===== config.mk =====
export PLATFORM = ihp-sg13g2
export DESIGN_NAME = alu_seq_flat
export DESIGN_NICKNAME = d
export VERILOG_FILES = /design/src/rtl/alu_seq_if.sv /design/src/rtl/alu_seq.sv /design/src/flat_wrapper.sv
export SDC_FILE = /design/constraint.sdc
export NUM_CORES = 1
export LEC_CHECK = 0
export ABC_CLOCK_PERIOD_IN_PS = 1900
export CAP_MARGIN = 15
export CORE_MARGIN = 20
export CORE_UTILIZATION = 40
export CTS_CLUSTER_DIAMETER = 40
export DETAILED_ROUTE_END_ITERATION = 6
export DONT_BUFFER_PORTS = 1
export PLACE_DENSITY = 0.64
export SYNTH_ARGS = -nofsm -noshare
export SYNTH_HDL_FRONTEND = slang
export SYNTH_SLANG_ARGS = --single-unit

===== constraint.sdc =====
create_clock -name clk -period 1.9 [get_ports clk]
set_input_delay 0.285 -clock clk [delete_from_list [all_inputs] [get_ports clk]]
set_output_delay 0.285 -clock clk [all_outputs]
set_load 0.03 [all_outputs]

===== src/rtl/alu_seq_if.sv =====
// Request/response bundle for alu_seq: operands and opcode in, registered result and flags out.
interface alu_seq_if #(
    parameter int WIDTH = 8
);
    logic             in_valid;
    logic             in_ready;
    logic [WIDTH-1:0] a;
    logic [WIDTH-1:0] b;
    logic [2:0]       op;
    logic             out_valid;
    logic             out_ready;
    logic [WIDTH-1:0] result;
    logic             carry;
    logic             zero;
    logic             overflow;

    modport master (
        output in_valid, a, b, op, out_ready,
        input  in_ready, out_valid, result, carry, zero, overflow
    );

    modport slave (
        input  in_valid, a, b, op, out_ready,
        output in_ready, out_valid, result, carry, zero, overflow
    );
endinterface


===== src/rtl/alu_seq.sv =====
// Sequential ALU: single-cycle ADD/SUB/logic/shift ops, iterative shift-add MUL,
// result held in HOLD until the consumer takes it.
module alu_seq #(
    parameter int WIDTH = 8,
    parameter int SHW   = $clog2(WIDTH)
) (
    input logic       clk,
    input logic       rst,
    alu_seq_if.slave  bus
);
    typedef enum logic [1:0] {IDLE, MUL, HOLD} state_t;

    state_t             state_reg;
    logic [WIDTH-1:0]   result_reg;
    logic               carry_reg;
    logic               zero_reg;
    logic               overflow_reg;
    logic [2*WIDTH-1:0] mcand_reg;
    logic [2*WIDTH-1:0] prod_reg;
    logic [WIDTH-1:0]   mplier_reg;
    logic [SHW-1:0]     cnt_reg;

    logic [SHW-1:0]     shamt;
    logic [WIDTH:0]     add_ext;
    logic [WIDTH:0]     sub_ext;
    logic [WIDTH:0]     shl_ext;
    logic [WIDTH:0]     shr_ext;
    logic [WIDTH-1:0]   alu_res;
    logic               alu_c;
    logic               alu_o;
    logic [2*WIDTH-1:0] prod_next;
    logic               accept;

    assign shamt   = bus.b[SHW-1:0];
    assign add_ext = {1'b0, bus.a} + {1'b0, bus.b};
    assign sub_ext = {1'b0, bus.a} - {1'b0, bus.b};
    // One guard bit on the exit side catches the last bit shifted out (0 when shamt is 0).
    assign shl_ext = {1'b0, bus.a} << shamt;
    assign shr_ext = {bus.a, 1'b0} >> shamt;

    always_comb begin
        alu_res = '0;
        alu_c   = 1'b0;
        alu_o   = 1'b0;
        case (bus.op)
            3'b000: begin
                alu_res = add_ext[WIDTH-1:0];
                alu_c   = add_ext[WIDTH];
                alu_o   = (bus.a[WIDTH-1] == bus.b[WIDTH-1]) &&
                          (add_ext[WIDTH-1] != bus.a[WIDTH-1]);
            end
            3'b001: begin
                alu_res = sub_ext[WIDTH-1:0];
                alu_c   = sub_ext[WIDTH];
                alu_o   = (bus.a[WIDTH-1] != bus.b[WIDTH-1]) &&
                          (sub_ext[WIDTH-1] != bus.a[WIDTH-1]);
            end
            3'b010: alu_res = bus.a & bus.b;
            3'b011: alu_res = bus.a | bus.b;
            3'b100: alu_res = bus.a ^ bus.b;
            3'b101: begin
                alu_res = shl_ext[WIDTH-1:0];
                alu_c   = shl_ext[WIDTH];
            end
            3'b110: begin
                alu_res = shr_ext[WIDTH:1];
                alu_c   = shr_ext[0];
            end
            default: ;
        endcase
    end

    assign prod_next = prod_reg + (mplier_reg[0] ? mcand_reg : '0);

    assign bus.in_ready  = (state_reg == IDLE) && !rst;
    assign bus.out_valid = (state_reg == HOLD);
    assign bus.result    = result_reg;
    assign bus.carry     = carry_reg;
    assign bus.zero      = zero_reg;
    assign bus.overflow  = overflow_reg;
    assign accept        = bus.in_valid && bus.in_ready;

    always_ff @(posedge clk) begin
        if (rst) begin
            state_reg    <= IDLE;
            result_reg   <= '0;
            carry_reg    <= 1'b0;
            zero_reg     <= 1'b0;
            overflow_reg <= 1'b0;
            mcand_reg    <= '0;
            prod_reg     <= '0;
            mplier_reg   <= '0;
            cnt_reg      <= '0;
        end else begin
            case (state_reg)
                IDLE: begin
                    if (accept) begin
                        if (bus.op == 3'b111) begin
                            state_reg  <= MUL;
                            mcand_reg  <= {{WIDTH{1'b0}}, bus.a};
                            mplier_reg <= bus.b;
                            prod_reg   <= '0;
                            cnt_reg    <= '0;
                        end else begin
                            state_reg    <= HOLD;
                            result_reg   <= alu_res;
                            carry_reg    <= alu_c;
                            overflow_reg <= alu_o;
                            zero_reg     <= (alu_res == '0);
                        end
                    end
                end
                MUL: begin
                    prod_reg   <= prod_next;
                    mcand_reg  <= mcand_reg << 1;
                    mplier_reg <= mplier_reg >> 1;
                    cnt_reg    <= cnt_reg + 1'b1;
                    // Last of WIDTH iterations: publish the final partial sum directly.
                    if (cnt_reg == SHW'(WIDTH - 1)) begin
                        state_reg    <= HOLD;
                        result_reg   <= prod_next[WIDTH-1:0];
                        carry_reg    <= |prod_next[2*WIDTH-1:WIDTH];
                        overflow_reg <= 1'b0;
                        zero_reg     <= (prod_next[WIDTH-1:0] == '0);
                    end
                end
                HOLD: begin
                    if (bus.out_ready) state_reg <= IDLE;
                end
                default: state_reg <= IDLE;
            endcase
        end
    end
endmodule

===== src/flat_wrapper.sv =====
// flat-port wrapper written by rule: the top's interface ports become plain ports
module alu_seq_flat 
#(
    parameter int WIDTH = 8,
    parameter int SHW   = $clog2(WIDTH)
)
  (clk, rst, bus_in_valid, bus_a, bus_b, bus_op, bus_out_ready, bus_in_ready, bus_out_valid, bus_result, bus_carry, bus_zero, bus_overflow);
  alu_seq_if #(.WIDTH(WIDTH)) bus_i ();
  input logic clk;
  input logic rst;
  input wire logic [$bits(bus_i.in_valid)-1:0] bus_in_valid;
  input wire logic [$bits(bus_i.a)-1:0] bus_a;
  input wire logic [$bits(bus_i.b)-1:0] bus_b;
  input wire logic [$bits(bus_i.op)-1:0] bus_op;
  input wire logic [$bits(bus_i.out_ready)-1:0] bus_out_ready;
  output wire logic [$bits(bus_i.in_ready)-1:0] bus_in_ready;
  output wire logic [$bits(bus_i.out_valid)-1:0] bus_out_valid;
  output wire logic [$bits(bus_i.result)-1:0] bus_result;
  output wire logic [$bits(bus_i.carry)-1:0] bus_carry;
  output wire logic [$bits(bus_i.zero)-1:0] bus_zero;
  output wire logic [$bits(bus_i.overflow)-1:0] bus_overflow;
  assign bus_i.in_valid = bus_in_valid;
  assign bus_i.a = bus_a;
  assign bus_i.b = bus_b;
  assign bus_i.op = bus_op;
  assign bus_i.out_ready = bus_out_ready;
  assign bus_in_ready = bus_i.in_ready;
  assign bus_out_valid = bus_i.out_valid;
  assign bus_result = bus_i.result;
  assign bus_carry = bus_i.carry;
  assign bus_zero = bus_i.zero;
  assign bus_overflow = bus_i.overflow;
  alu_seq #(.WIDTH(WIDTH), .SHW(SHW)) u_core (.clk(clk), .rst(rst), .bus(bus_i));
endmodule

---- Yosys cells after proc, flatten, opt, wreduce, memory -nomap -nowiden ----
Index checks and enable logic that the tools add are counted.
storage, ports and cells
  input bits .............................. 23
  output and inout bits ................... 13
  logic and storage cells ................. 88
  bits in registers ....................... 56
cells by class
  muxes and demuxes ....................... 37
  bitwise operators ....................... 3
  shifts and indexed selects .............. 2
  reductions and logical operators ........ 14
  equal/unequal tests ..................... 19
  add/subtract/negate cells ............... 4
operator list
  cell                  number
  $mux W16              5
  $pmux W16 S2          2
  $pmux W8 S7           1
  $mux W8               5
  $pmux W8 S2           2
  $add A16 B16 Y16      1
  $logic_not A8 Y1      2
  $eq A3 B3 Y1 const B  5
  $add A8 B8 Y9         1
  $mux W1               9
  $shl A8 B3 Y9         1
  $shr A9 B3 Y9         1
  $sub A8 B8 Y9         1
  $and A8 B8 Y8         1
  $mux W2               4
  $or A8 B8 Y8          1
  $pmux W1 S2           4
  $reduce_or A8 Y1      1
  $xor A8 B8 Y8         1
  $eq A3 B2 Y1 const B  2
  $mux W3               2
  $ne A2 B2 Y1 const B  3
  $pmux W2 S3           1
  $pmux W3 S2           1
  15 further kinds      22

---- Depth between registers and ports, before layout ----
Gate-level depths: netlist of the first run.
  word-level depth ........................ 7
  mapped depth ............................ 13
  gate-level depth less buffers ........... 11

---- Least setup slack after synthesis of the first run ----
No wires, ideal clock.
  path type ............................... reg2reg
  start ................................... register u_core.mcand_reg[7]
  end ..................................... register u_core.carry_reg, in the netlist u_core.bus.carry
  clock period less this slack ............ 1.735 ns
  data arrival time ....................... 1.603 ns
  library setup time ...................... 0.132 ns
  required time ........................... 1.768 ns
  slack ................................... 0.165 ns
  buffers on the path ..................... 1
  cell stages (with the launch flop) ...... 13
  path through ............................ dfrbpq_1 > buf_2 > nor2b_1 > nor2_1 > nor4_1 > nand4_1 > a22oi_1 > nor3_2 > xor2_1 > xnor2_1 > nand4_1 > a221oi_1 > a221oi_1
on the way
  word-level cells in the longest chain between the ends .. 5
RTL lines
  element                 RTL line        source
  start, declared         alu_seq.sv:18   logic [2*WIDTH-1:0] mcand_reg;
  start signal, assigned  alu_seq.sv:100  mcand_reg <= {{WIDTH{1'b0}}, bus.a};
  start signal, assigned  alu_seq.sv:115  mcand_reg <= mcand_reg << 1;
  $mux W16                alu_seq.sv:73   assign prod_next = prod_reg + (mplier_reg[0] ? mcand_reg : '0);
  $add A16 B16 Y16        alu_seq.sv:73
  $reduce_or A8 Y1        alu_seq.sv:122  carry_reg <= |prod_next[2*WIDTH-1:WIDTH];
  $mux W1                 alu_seq.sv:119  if (cnt_reg == SHW'(WIDTH - 1)) begin
  $pmux W1 S2             alu_seq.sv:95   case (state_reg)
  end signal, assigned    alu_seq.sv:107  carry_reg <= alu_c;
  end signal, assigned    alu_seq.sv:122
  end, declared           alu_seq.sv:15   logic carry_reg;
No other way between the ends. The select of a mux whose other input is x is not followed.
A chain may end at the register's enable or synchronous reset.

---- Worst setup path in the final report of the first run ----
  start ................................... register u_core.prod_reg[0]
  end ..................................... register u_core.carry_reg, in the netlist u_core.bus.carry
on the way
  word-level cells in the longest chain between the ends .. 4
RTL lines
  element                 RTL line        source
  start, declared         alu_seq.sv:19   logic [2*WIDTH-1:0] prod_reg;
  start signal, assigned  alu_seq.sv:114  prod_reg <= prod_next;
  $add A16 B16 Y16        alu_seq.sv:73
  $reduce_or A8 Y1        alu_seq.sv:122
  $mux W1                 alu_seq.sv:119
  $pmux W1 S2             alu_seq.sv:95
No other way between the ends. The select of a mux whose other input is x is not followed.

==> results of run 1 <==
## repair_timing
item | CTS | global route
hold buffers | 0 | 0
endpoints found under the setup margin | 1 | 5
setup buffers | 0 | 15
endpoints found under the hold margin | 0 | 0
pin swaps | 5 | 27
resized for setup | 0 | 32
## worst max-delay path, delay by kind of cell, from the launching register on
family / cells / cell delay (ns)
flip-flops: 1 / 0.19
AND/OR/NAND/NOR: 2 / 0.32
buffers and inverters: 1 / 0.10
XOR/XNOR: 2 / 0.24
AO/OA/AOI/OAI: 7 / 0.85
## per-layer routing
layer	vias to the layer above	global-route usage	wire length, um
Metal5	-	0	12
Metal4	5	0	572
Metal3	129	0.127	10300
Metal2	2474	0.167	10300
Metal1	2897	-	-
## how the worst min path moves through the flow
| stage | slack, ns | endpoint | depth (start not counted) | startpoint |
|---|---|---|---|---|
| final | 0.16 | u_core.state_reg[1]$_SDFFE_PP0P_ | 1 | rst |
| after floorplan | 0.26 | u_core.cnt_reg[2]$_SDFFE_PP0P_ | 2 | u_core.cnt_reg[2]$_SDFFE_PP0P_ |
| after detailed placement | 0.29 | u_core.mplier_reg[7]$_SDFFE_PP0P_ | 2 | u_core.mplier_reg[7]$_SDFFE_PP0P_ |
| after global placement | 0.28 | u_core.cnt_reg[2]$_SDFFE_PP0P_ | 2 | u_core.cnt_reg[2]$_SDFFE_PP0P_ |
| after CTS | 0.17 | u_core.mplier_reg[2]$_SDFFE_PP0P_ | 1 | rst |
| after global routing | 0.17 | u_core.state_reg[1]$_SDFFE_PP0P_ | 1 | rst |
## area by class of cell
class,count,area (um2)
Inverter,21,118
Fill cell,1571,13300
Multi-Input combinational cell,640,6180
Tie cell,56,406
Sequential cell,56,2760
Timing Repair Buffer,101,802
Clock buffer,9,212
## cells in the mapped netlist (all sizes together)
cell      n
a21o     18
a21oi   101
a221oi   18
a22oi    32
and2     14
and3      6
and4      3
buf      83
dfrbpq   56
inv      21
mux2     10
nand2   125
nand2b   17
nand3    29
nand3b    5
nand4    10
nor2     81
nor2b    17
nor3     20
nor4      4
o21ai    78
or2       7
or3       2
tiehi     1
xnor2    16
xor2     27
## metrics by stage
stage | setup TNS [ns] | util
floorplan | 0 | -
global route | -0.291 | 0.440
finish | 0 | 0.440
detailed placement | 0 | 0.421
global placement | 0 | 0.421
CTS | 0 | 0.430
## where the power goes
| group | switching, mW | internal (mW) |
|---|---|---|
| Combinational | 0.191 | 0.117 |
| Clock | 0.294 | 0.349 |
| Sequential | 0.0202 | 1.62 |
## cell families after synthesis
kind of cell / synth area share
compound gates: 0.249
buf+inv: 0.107
simple gates: 0.286
other cells: 0.000730
flops: 0.276
xor+xnor: 0.0628
mux: 0.0183
==> impl_metrics.toml, run 1 <==
[final_layout]
stdcell_count = 883
area_growth_syn_to_layout_pct = 5.48
drive_gt1_frac = 0.0680
nets = 908
final_common_cell = "nand2_1"
most-common-layout-cells = "125 x nand2_1, 95 x a21oi_1, 85 x buf_1, 78 x o21ai_1, 75 x nor2_1"
antennaDiodeCount = 0
fin_area_um2 = 10500

[yosys]
netlist_area_um2 = 9940
synthTopCellsByArea = "dfrbpq_1 28%, nand2_1 9.1%, a21oi_1 9.0%, o21ai_1 7.1%, nor2_1 5.6%"
ys_types = 35
yosys.area.top_type = "dfrbpq_1"
synth.top_cell.area_share = 0.276
yosysWarnings = 1
synth_seq_cells = 56
syn_area_per_cell_um2 = 12.4
seq_area_frac_synth = 0.276
syn_inst = 801

[cts]
cts_htree_levels = 3
path_clk_slew_ns = 0.03
insertion_delay_ns = 0.18
cts_buffer_depth = 2
cts_tree = "done"
clock-sinks = 56
numCtsBuffers = 9
cts_root_buf = "buf_8"

[placed_design]
place_area_um2 = 10000
gp_congestion = 0.507
numPortBuffers = 0
dp_cells = 859
dp_slack_ns = 0.00953
hpwl_mm = 16.2

[route]
ant_nets = 0
first_iter_violations = 303
vias_per_cell = 6.23
drc = 0
wirelength_mm = 21.2
wire_per_inst_um = 24.0
drtPass1Iterations = 4
num_vias = 5505

[die]
ios = 36
die_x_um = 198
die-area_um2 = 39100
tap-cell-count = 0
start_util = 0.417
die_y_um = 198
design.core.area_um2 = 23800
rows = 40

[sta]
report.final.slew_viol_count = 0
drv_fanout = 0
tightestPinTransition_ns = 0.440
layout_setup_ws_ns = 0.0628
setup_violations = 0
fmax_mhz = 544
slew_headroom = 0.825
hold-worst-slack_ns = 0.164
period_share = 0.967
hold_viol_final = 0
period_minus_slack_ns = 1.84
rsz0062_at_grt = "yes"
fin_worst_skew_ns = 0.00630

[critical_path]
critPathMaxFanout = 4
worstPathCellList = "a21o_1 > a21oi_2 > o21ai_1 > and4_1 > o21ai_1 > buf_2 > a221oi_1 > nor3_2 > xor2_1 > xor2_1 > a221oi_1 > a221oi_1"
critPathSlowestCell = "and4_1"
reg2reg_slack_ns = 0.06
r2r-start = "u_core.prod_reg[0]$_SDFFE_PP0P_"
arrival_ns = 1.89
crit_required_ns = 1.95
worstSetupStartpoint = "u_core.prod_reg[0]$_SDFFE_PP0P_"
start_kind = "register"
rr_endpoint = "u_core.bus.carry$_SDFFE_PP0P_"
crit_type = "reg2reg"
critPathMostFrequentCell = "a221oi_1"
r2r_cells = 12
cp-endpoint = "u_core.bus.carry$_SDFFE_PP0P_"
endpoint_kind = "register"
crit_path_max_incr_delay_ns = 0.22

[run]
timing.max_cap.violations = 0

[hold_path]
holdCritPathClass = "in2reg"

[power]
p_leak_nw = 851
ir_drop_uv = 8580
power-per-cell-area_nw_per_um2 = 248
total_power_mw = 2.60

[global_route]
grt_pass1_vias = 5462
grt_pass1_wl_mm = 34.0
grt_max_degree = 61
grt-ovfl-total = 0
antenna_found_initial = 0
grt_usage = 0.0724

[status]
status = "finished clean"
Power figures use the tool's default switching activity.
==> inputs of run 2 (changes only) <==
--- a/config.mk
+++ b/config.mk
@@ -12,7 +12,9 @@
 export CTS_CLUSTER_DIAMETER = 40
 export DETAILED_ROUTE_END_ITERATION = 6
 export DONT_BUFFER_PORTS = 1
+export HOLD_SLACK_MARGIN = 0.03
 export PLACE_DENSITY = 0.64
+export REMOVE_ABC_BUFFERS = 1
 export SYNTH_ARGS = -nofsm -noshare
 export SYNTH_HDL_FRONTEND = slang
 export SYNTH_SLANG_ARGS = --single-unit
==> run 2 against run 1 <==
  * The flow now finishes with violations (setup timing)
  * Sequential share of layout area increased by 0.24 points
  * Clock skew barely moved
  * Design area fell by 0.92%
  * Clock-buffer cell count unchanged
  * Critical path type unchanged
  * Largest cell class unchanged
  * Largest power group unchanged
  * Highest routed layer unchanged
==> impl_metrics.toml, run 2 (same netlist as run 1, synthesis figures left out) <==
[final_layout]
seqCellArea_um2 = 2760
most-common-layout-cells = "125 x nand2_1, 94 x a21oi_1, 81 x buf_1, 78 x o21ai_1, 76 x nor2_1"
antennaDiodeCount = 0
area_growth_syn_to_layout_pct = 4.51
fin_area_um2 = 10400
fill_cells = 1529
utilization = 0.436
drive_gt1_frac = 0.0628
multiInputGateArea_um2 = 6170
final_common_cell = "nand2_1"
nets = 901

[die]
die-area_um2 = 39100
tap-cell-count = 0
start_util = 0.417
rows = 40
design.core.area_um2 = 23800
ios = 36
die_y_um = 198
die_x_um = 198

[critical_path]
arrival_ns = 1.96
critPathMaxFanout = 5
r2r_cells = 15
crit_type = "reg2reg"
start_kind = "register"
reg2reg_slack_ns = -0.02
worstPathCellList = "a21o_1 > a21oi_2 > o21ai_1 > buf_2 > nand4_1 > buf_2 > a22oi_1 > nor3_2 > buf_1 > buf_1 > o21ai_1 > or3_1 > a21oi_2 > a221oi_1 > a221oi_1"
rr_endpoint = "u_core.bus.carry$_SDFFE_PP0P_"
critPathSlowestCell = "dfrbpq_2"
crit_required_ns = 1.95
r2r-start = "u_core.mcand_reg[0]$_SDFFE_PP0P_"
endpoint_kind = "register"
crit_path_max_incr_delay_ns = 0.20

[placed_design]
place_area_um2 = 9950
gp_congestion = 0.480
hpwl_mm = 15.9
numPortBuffers = 0

[hold_path]
hold-path-endpoint = "u_core.prod_reg[9]$_SDFFE_PP0P_"
holdCritPathClass = "in2reg"
min_from = "rst"
hold_depth = 1

[sta]
layout_setup_ws_ns = -0.0174
hold_viol_final = 0
setup_tns_ns = -0.0174
tightestPinTransition_ns = 0.539
period_share = 1.01
setup_violations = 1
rsz0062_at_grt = "yes"
fin_worst_skew_ns = 0.00610
hold-worst-slack_ns = 0.167
fmax_mhz = 522
slew_headroom = 0.785
period_minus_slack_ns = 1.92
drv_fanout = 0
report.final.slew_viol_count = 0

[power]
p_clk_frac = 0.247
p_leak_nw = 866
ir_drop_uv = 3410
combinationalPowerShare = 0.119
p_sw_uw = 505
sequentialPowerShare = 0.634
swShare = 0.194
p_int_mw = 2.09
power-per-cell-area_nw_per_um2 = 250

[global_route]
grt_max_degree = 61
grt-ovfl-total = 0
grt_pass1_wl_mm = 32.6
antenna_found_initial = 0
grt_pass1_vias = 5270
grt_usage = 0.0705

[cts]
cts_root_buf = "buf_8"
clock-sinks = 56
numCtsBuffers = 9
cts_buffer_depth = 2
cts_htree_levels = 3
path_clk_slew_ns = 0.03
insertion_delay_ns = 0.18
cts_tree = "done"

[route]
wirelength_mm = 21.0
num_vias = 5473
drc = 0
first_iter_violations = 281
wire_per_inst_um = 24.0
ant_nets = 0
drtPass1Iterations = 5
vias_per_cell = 6.25

[status]
violations = "setup timing"
status = "complete, but fails checks"

[run]
timing.max_cap.violations = 0
==> run 2: changes by cell type in the layout (fill, tap and decap cells not counted), sizes merged <==
cell / previous run / this run
buf: 110 / 103
==> run 2: how the worst max path moves through the flow <==
stage,startpoint,to,slack [ns],cells past startpoint
5_1_grt,u_core.prod_reg[9]$_SDFFE_PP0P_,u_core.bus.carry$_SDFFE_PP0P_,-0.14,12
6_report,u_core.mcand_reg[0]$_SDFFE_PP0P_,u_core.bus.carry$_SDFFE_PP0P_,-0.02,15
3_3_place_gp,u_core.mcand_reg[5]$_SDFFE_PP0P_,u_core.bus.carry$_SDFFE_PP0P_,0.03,11
2_1_floorplan,bus_op[2],u_core.prod_reg[10]$_SDFFE_PP0P_,-0.26,7
4_1_cts,u_core.prod_reg[1]$_SDFFE_PP0P_,u_core.bus.carry$_SDFFE_PP0P_,0.006,11
3_5_place_dp,u_core.mcand_reg[5]$_SDFFE_PP0P_,u_core.bus.carry$_SDFFE_PP0P_,0.006,11
==> run 2: timing repair <==
action                                  in CTS  in global routing
setup buffers                                3                 15
gates resized for setup                      0                 26
hold buffers                                 0                  0
endpoints found under the hold margin        0                  0
endpoints found under the setup margin       1                  6
pin swaps                                    3                 20
==> run 2: final cells by class <==
cell class,count,area share
clock buffers,9,0.0204
inverters,21,0.0112
multi-input cells,640,0.595
flip-flops and latches,56,0.266
tie cells,56,0.0391
repair buffers,94,0.0690
==> run 2: layer usage <==
layer	up-vias	track usage	wire length, um
Metal1	2884	-	-
Metal2	2445	0.162	10400
Metal3	136	0.123	9800
Metal4	8	0.000796	761
Metal5	-	0	80
==> run 2: critical path, delay by kind of cell, from the launching register on <==
kind,cells,cell delay (ns)
buf+inv,4,0.40
simple gates,3,0.35
flops,1,0.20
compound gates,8,0.81
==> run 2: power groups by stage <==
| stage | registers (mW) | clock network [mW] | logic, mW |
|---|---|---|---|
| floorplan | 1.66 | 0 | 0.217 |
| global placement | 1.66 | 0 | 0.302 |
| detailed placement | 1.66 | 0 | 0.303 |
| CTS | 1.65 | 0.661 | 0.304 |
| global route | 1.65 | 0.701 | 0.346 |
| finish | 1.65 | 0.642 | 0.309 |
==> run 2: metrics by stage <==
step	instances	setup slack (ns)	power, mW
2_1_floorplan	773	-0.261	1.88
3_3_place_gp	849	0.0261	1.96
3_5_place_dp	849	0.00633	1.97
4_1_cts	861	0.00558	2.61
5_1_grt	876	-0.139	2.69
6_report	876	-0.0174	2.60
==> inputs of run 3 (changes only) <==
--- a/config.mk
+++ b/config.mk
@@ -5,7 +5,7 @@
 export SDC_FILE = /design/constraint.sdc
 export NUM_CORES = 1
 export LEC_CHECK = 0
-export ABC_CLOCK_PERIOD_IN_PS = 1900
+export ABC_CLOCK_PERIOD_IN_PS = 2100
 export CAP_MARGIN = 15
 export CORE_MARGIN = 20
 export CORE_UTILIZATION = 40
==> constraint.sdc (replaced) <==
create_clock -name clk -period 2.1 [get_ports clk]
set_input_delay 0.315 -clock clk [delete_from_list [all_inputs] [get_ports clk]]
set_output_delay 0.315 -clock clk [all_outputs]
set_load 0.03 [all_outputs]
==> run 3 against run 2 <==
  * The run now ends clean
  * Die area is the same
  * Flip-flop and latch count is the same
  * Via count shrank 1.2%
  * Clock power shrank 10%
  * Core utilization shrank 1.5 points
  * First-iteration DRC count grew 24%
  * Power shrank 10%
  * Combinational power shrank 12%
  * Sequential power shrank 9.7%
  * Routed wire length shrank 2.8%
  * Hold slack gained 0.027 ns
  * Critical endpoint unchanged
  * Highest routed layer is now Metal4
==> impl_metrics.toml, run 3 (same netlist as run 1, synthesis figures left out) <==
[critical_path]
crit_path_max_incr_delay_ns = 0.24
crit_required_ns = 2.14
critPathMaxFanout = 7
worstPathCellList = "a22oi_1 > and2_1 > o21ai_1 > and4_1 > o21ai_1 > a221oi_1 > nor3_2 > xor2_1 > xor2_1 > a221oi_1 > a221oi_1"
critPathSlowestCell = "dfrbpq_1"
critPathMostFrequentCell = "a221oi_1"
start_kind = "register"
crit_type = "reg2reg"
arrival_ns = 2.00
endpoint_kind = "register"

[power]
p_leak_nw = 880
power-per-cell-area_nw_per_um2 = 233
ir_drop_uv = 3070

[global_route]
grt_usage = 0.0704
grt_pass1_vias = 5293
grt-ovfl-total = 0
grt_pass1_wl_mm = 32.7
grt_max_degree = 61
antenna_found_initial = 0

[sta]
hold_viol_final = 0
tightestPinTransition_ns = 0.552
report.final.slew_viol_count = 0
slew_headroom = 0.780
drv_fanout = 0
fmax_mhz = 510
setup_violations = 0
fin_worst_skew_ns = 0.00348
period_minus_slack_ns = 1.96
layout_setup_ws_ns = 0.140
period_share = 0.934

[final_layout]
final_common_cell = "nand2_1"
seqCellArea_um2 = 2750
most-common-layout-cells = "125 x nand2_1, 99 x a21oi_1, 78 x o21ai_1, 77 x nor2_1, 56 x tiehi"
utilization = 0.422
antennaDiodeCount = 0
fill_cells = 1558
area_growth_syn_to_layout_pct = 1.00
drive_gt1_frac = 0.0381
nets = 865
fin_area_um2 = 10000
multiInputGateArea_um2 = 6120

[route]
drtPass1Iterations = 4
drc = 0
vias_per_cell = 6.44
wirelength_mm = 20.4
wire_per_inst_um = 24.3
first_iter_violations = 348
num_vias = 5410
ant_nets = 0

[die]
rows = 40
tap-cell-count = 0
start_util = 0.417
die_y_um = 198
ios = 36
design.core.area_um2 = 23800
die_x_um = 198
die-area_um2 = 39100

[cts]
cts_htree_levels = 3
clock-sinks = 56
cts_tree = "done"
insertion_delay_ns = 0.18
path_clk_slew_ns = 0.03
cts-hold-fix-buffers = 0
numCtsBuffers = 9
cts_buffer_depth = 2
cts_root_buf = "buf_8"

[placed_design]
gp_congestion = 0.482
hpwl_mm = 15.5
place_area_um2 = 9750
dp_slack_ns = 0.102
numPortBuffers = 0

[hold_path]
holdCritPathClass = "in2reg"

[run]
timing.max_cap.violations = 0

[status]
status = "finished clean"
==> run 3: worst max-delay path, delay by kind of cell, from the launching register on <==
family	cells	cell delay, ns
compound gates	6	0.83
simple gates	3	0.42
xor+xnor	2	0.34
flops	1	0.24
==> run 3: path summary, 6_finish.rpt <==
kind	start	to	slack (ns)	depth (start not counted)
max	u_core.mcand_reg[4]$_SDFFE_PP0P_	u_core.bus.carry$_SDFFE_PP0P_	0.14	11
max reg2reg	u_core.mcand_reg[4]$_SDFFE_PP0P_	u_core.bus.carry$_SDFFE_PP0P_	0.14	11
min	rst	u_core.prod_reg[9]$_SDFFE_PP0P_	0.19	1
min reg2reg	u_core.cnt_reg[2]$_SDFFE_PP0P_	u_core.cnt_reg[2]$_SDFFE_PP0P_	0.29	2
==> run 3: area by class of cell <==
class                      count  area share
multi-input combinational    640       0.610
tie                           56      0.0405
timing repair buffer          58      0.0428
inverter                      21      0.0117
sequential                    56       0.274
clock buffer                   9      0.0211
==> run 3: through the flow <==
stage	total power, mW	TNS [ns]	hold WS (ns)	cells
floorplan	1.70	-1.20	0.264	773
global placement	1.77	0	0.277	822
detailed placement	1.77	0	0.276	822
CTS	2.35	0	0.215	831
global route	2.43	-0.0241	0.223	840
finish	2.34	0	0.193	840
==> run 3: report_power, final <==
group | internal, mW | total [mW] | switching, mW
clock | 0.316 | 0.578 | 0.261
combinational | 0.102 | 0.271 | 0.169
sequential | 1.47 | 1.49 | 0.0204
==> run 3: layer usage <==
layer	GRT usage	wire length, um	vias up	part of all wire
Metal1	-	-	2810	-
Metal2	0.164	10100	2475	0.49
Metal3	0.122	9730	125	0.48
Metal4	0.000569	596	0	0.029
Metal5	0	0	-	0
==> run 3: timing repair <==
item	in CTS	in global routing
setup buffers	0	9
endpoints found under the setup margin	0	1
resized for setup	0	6
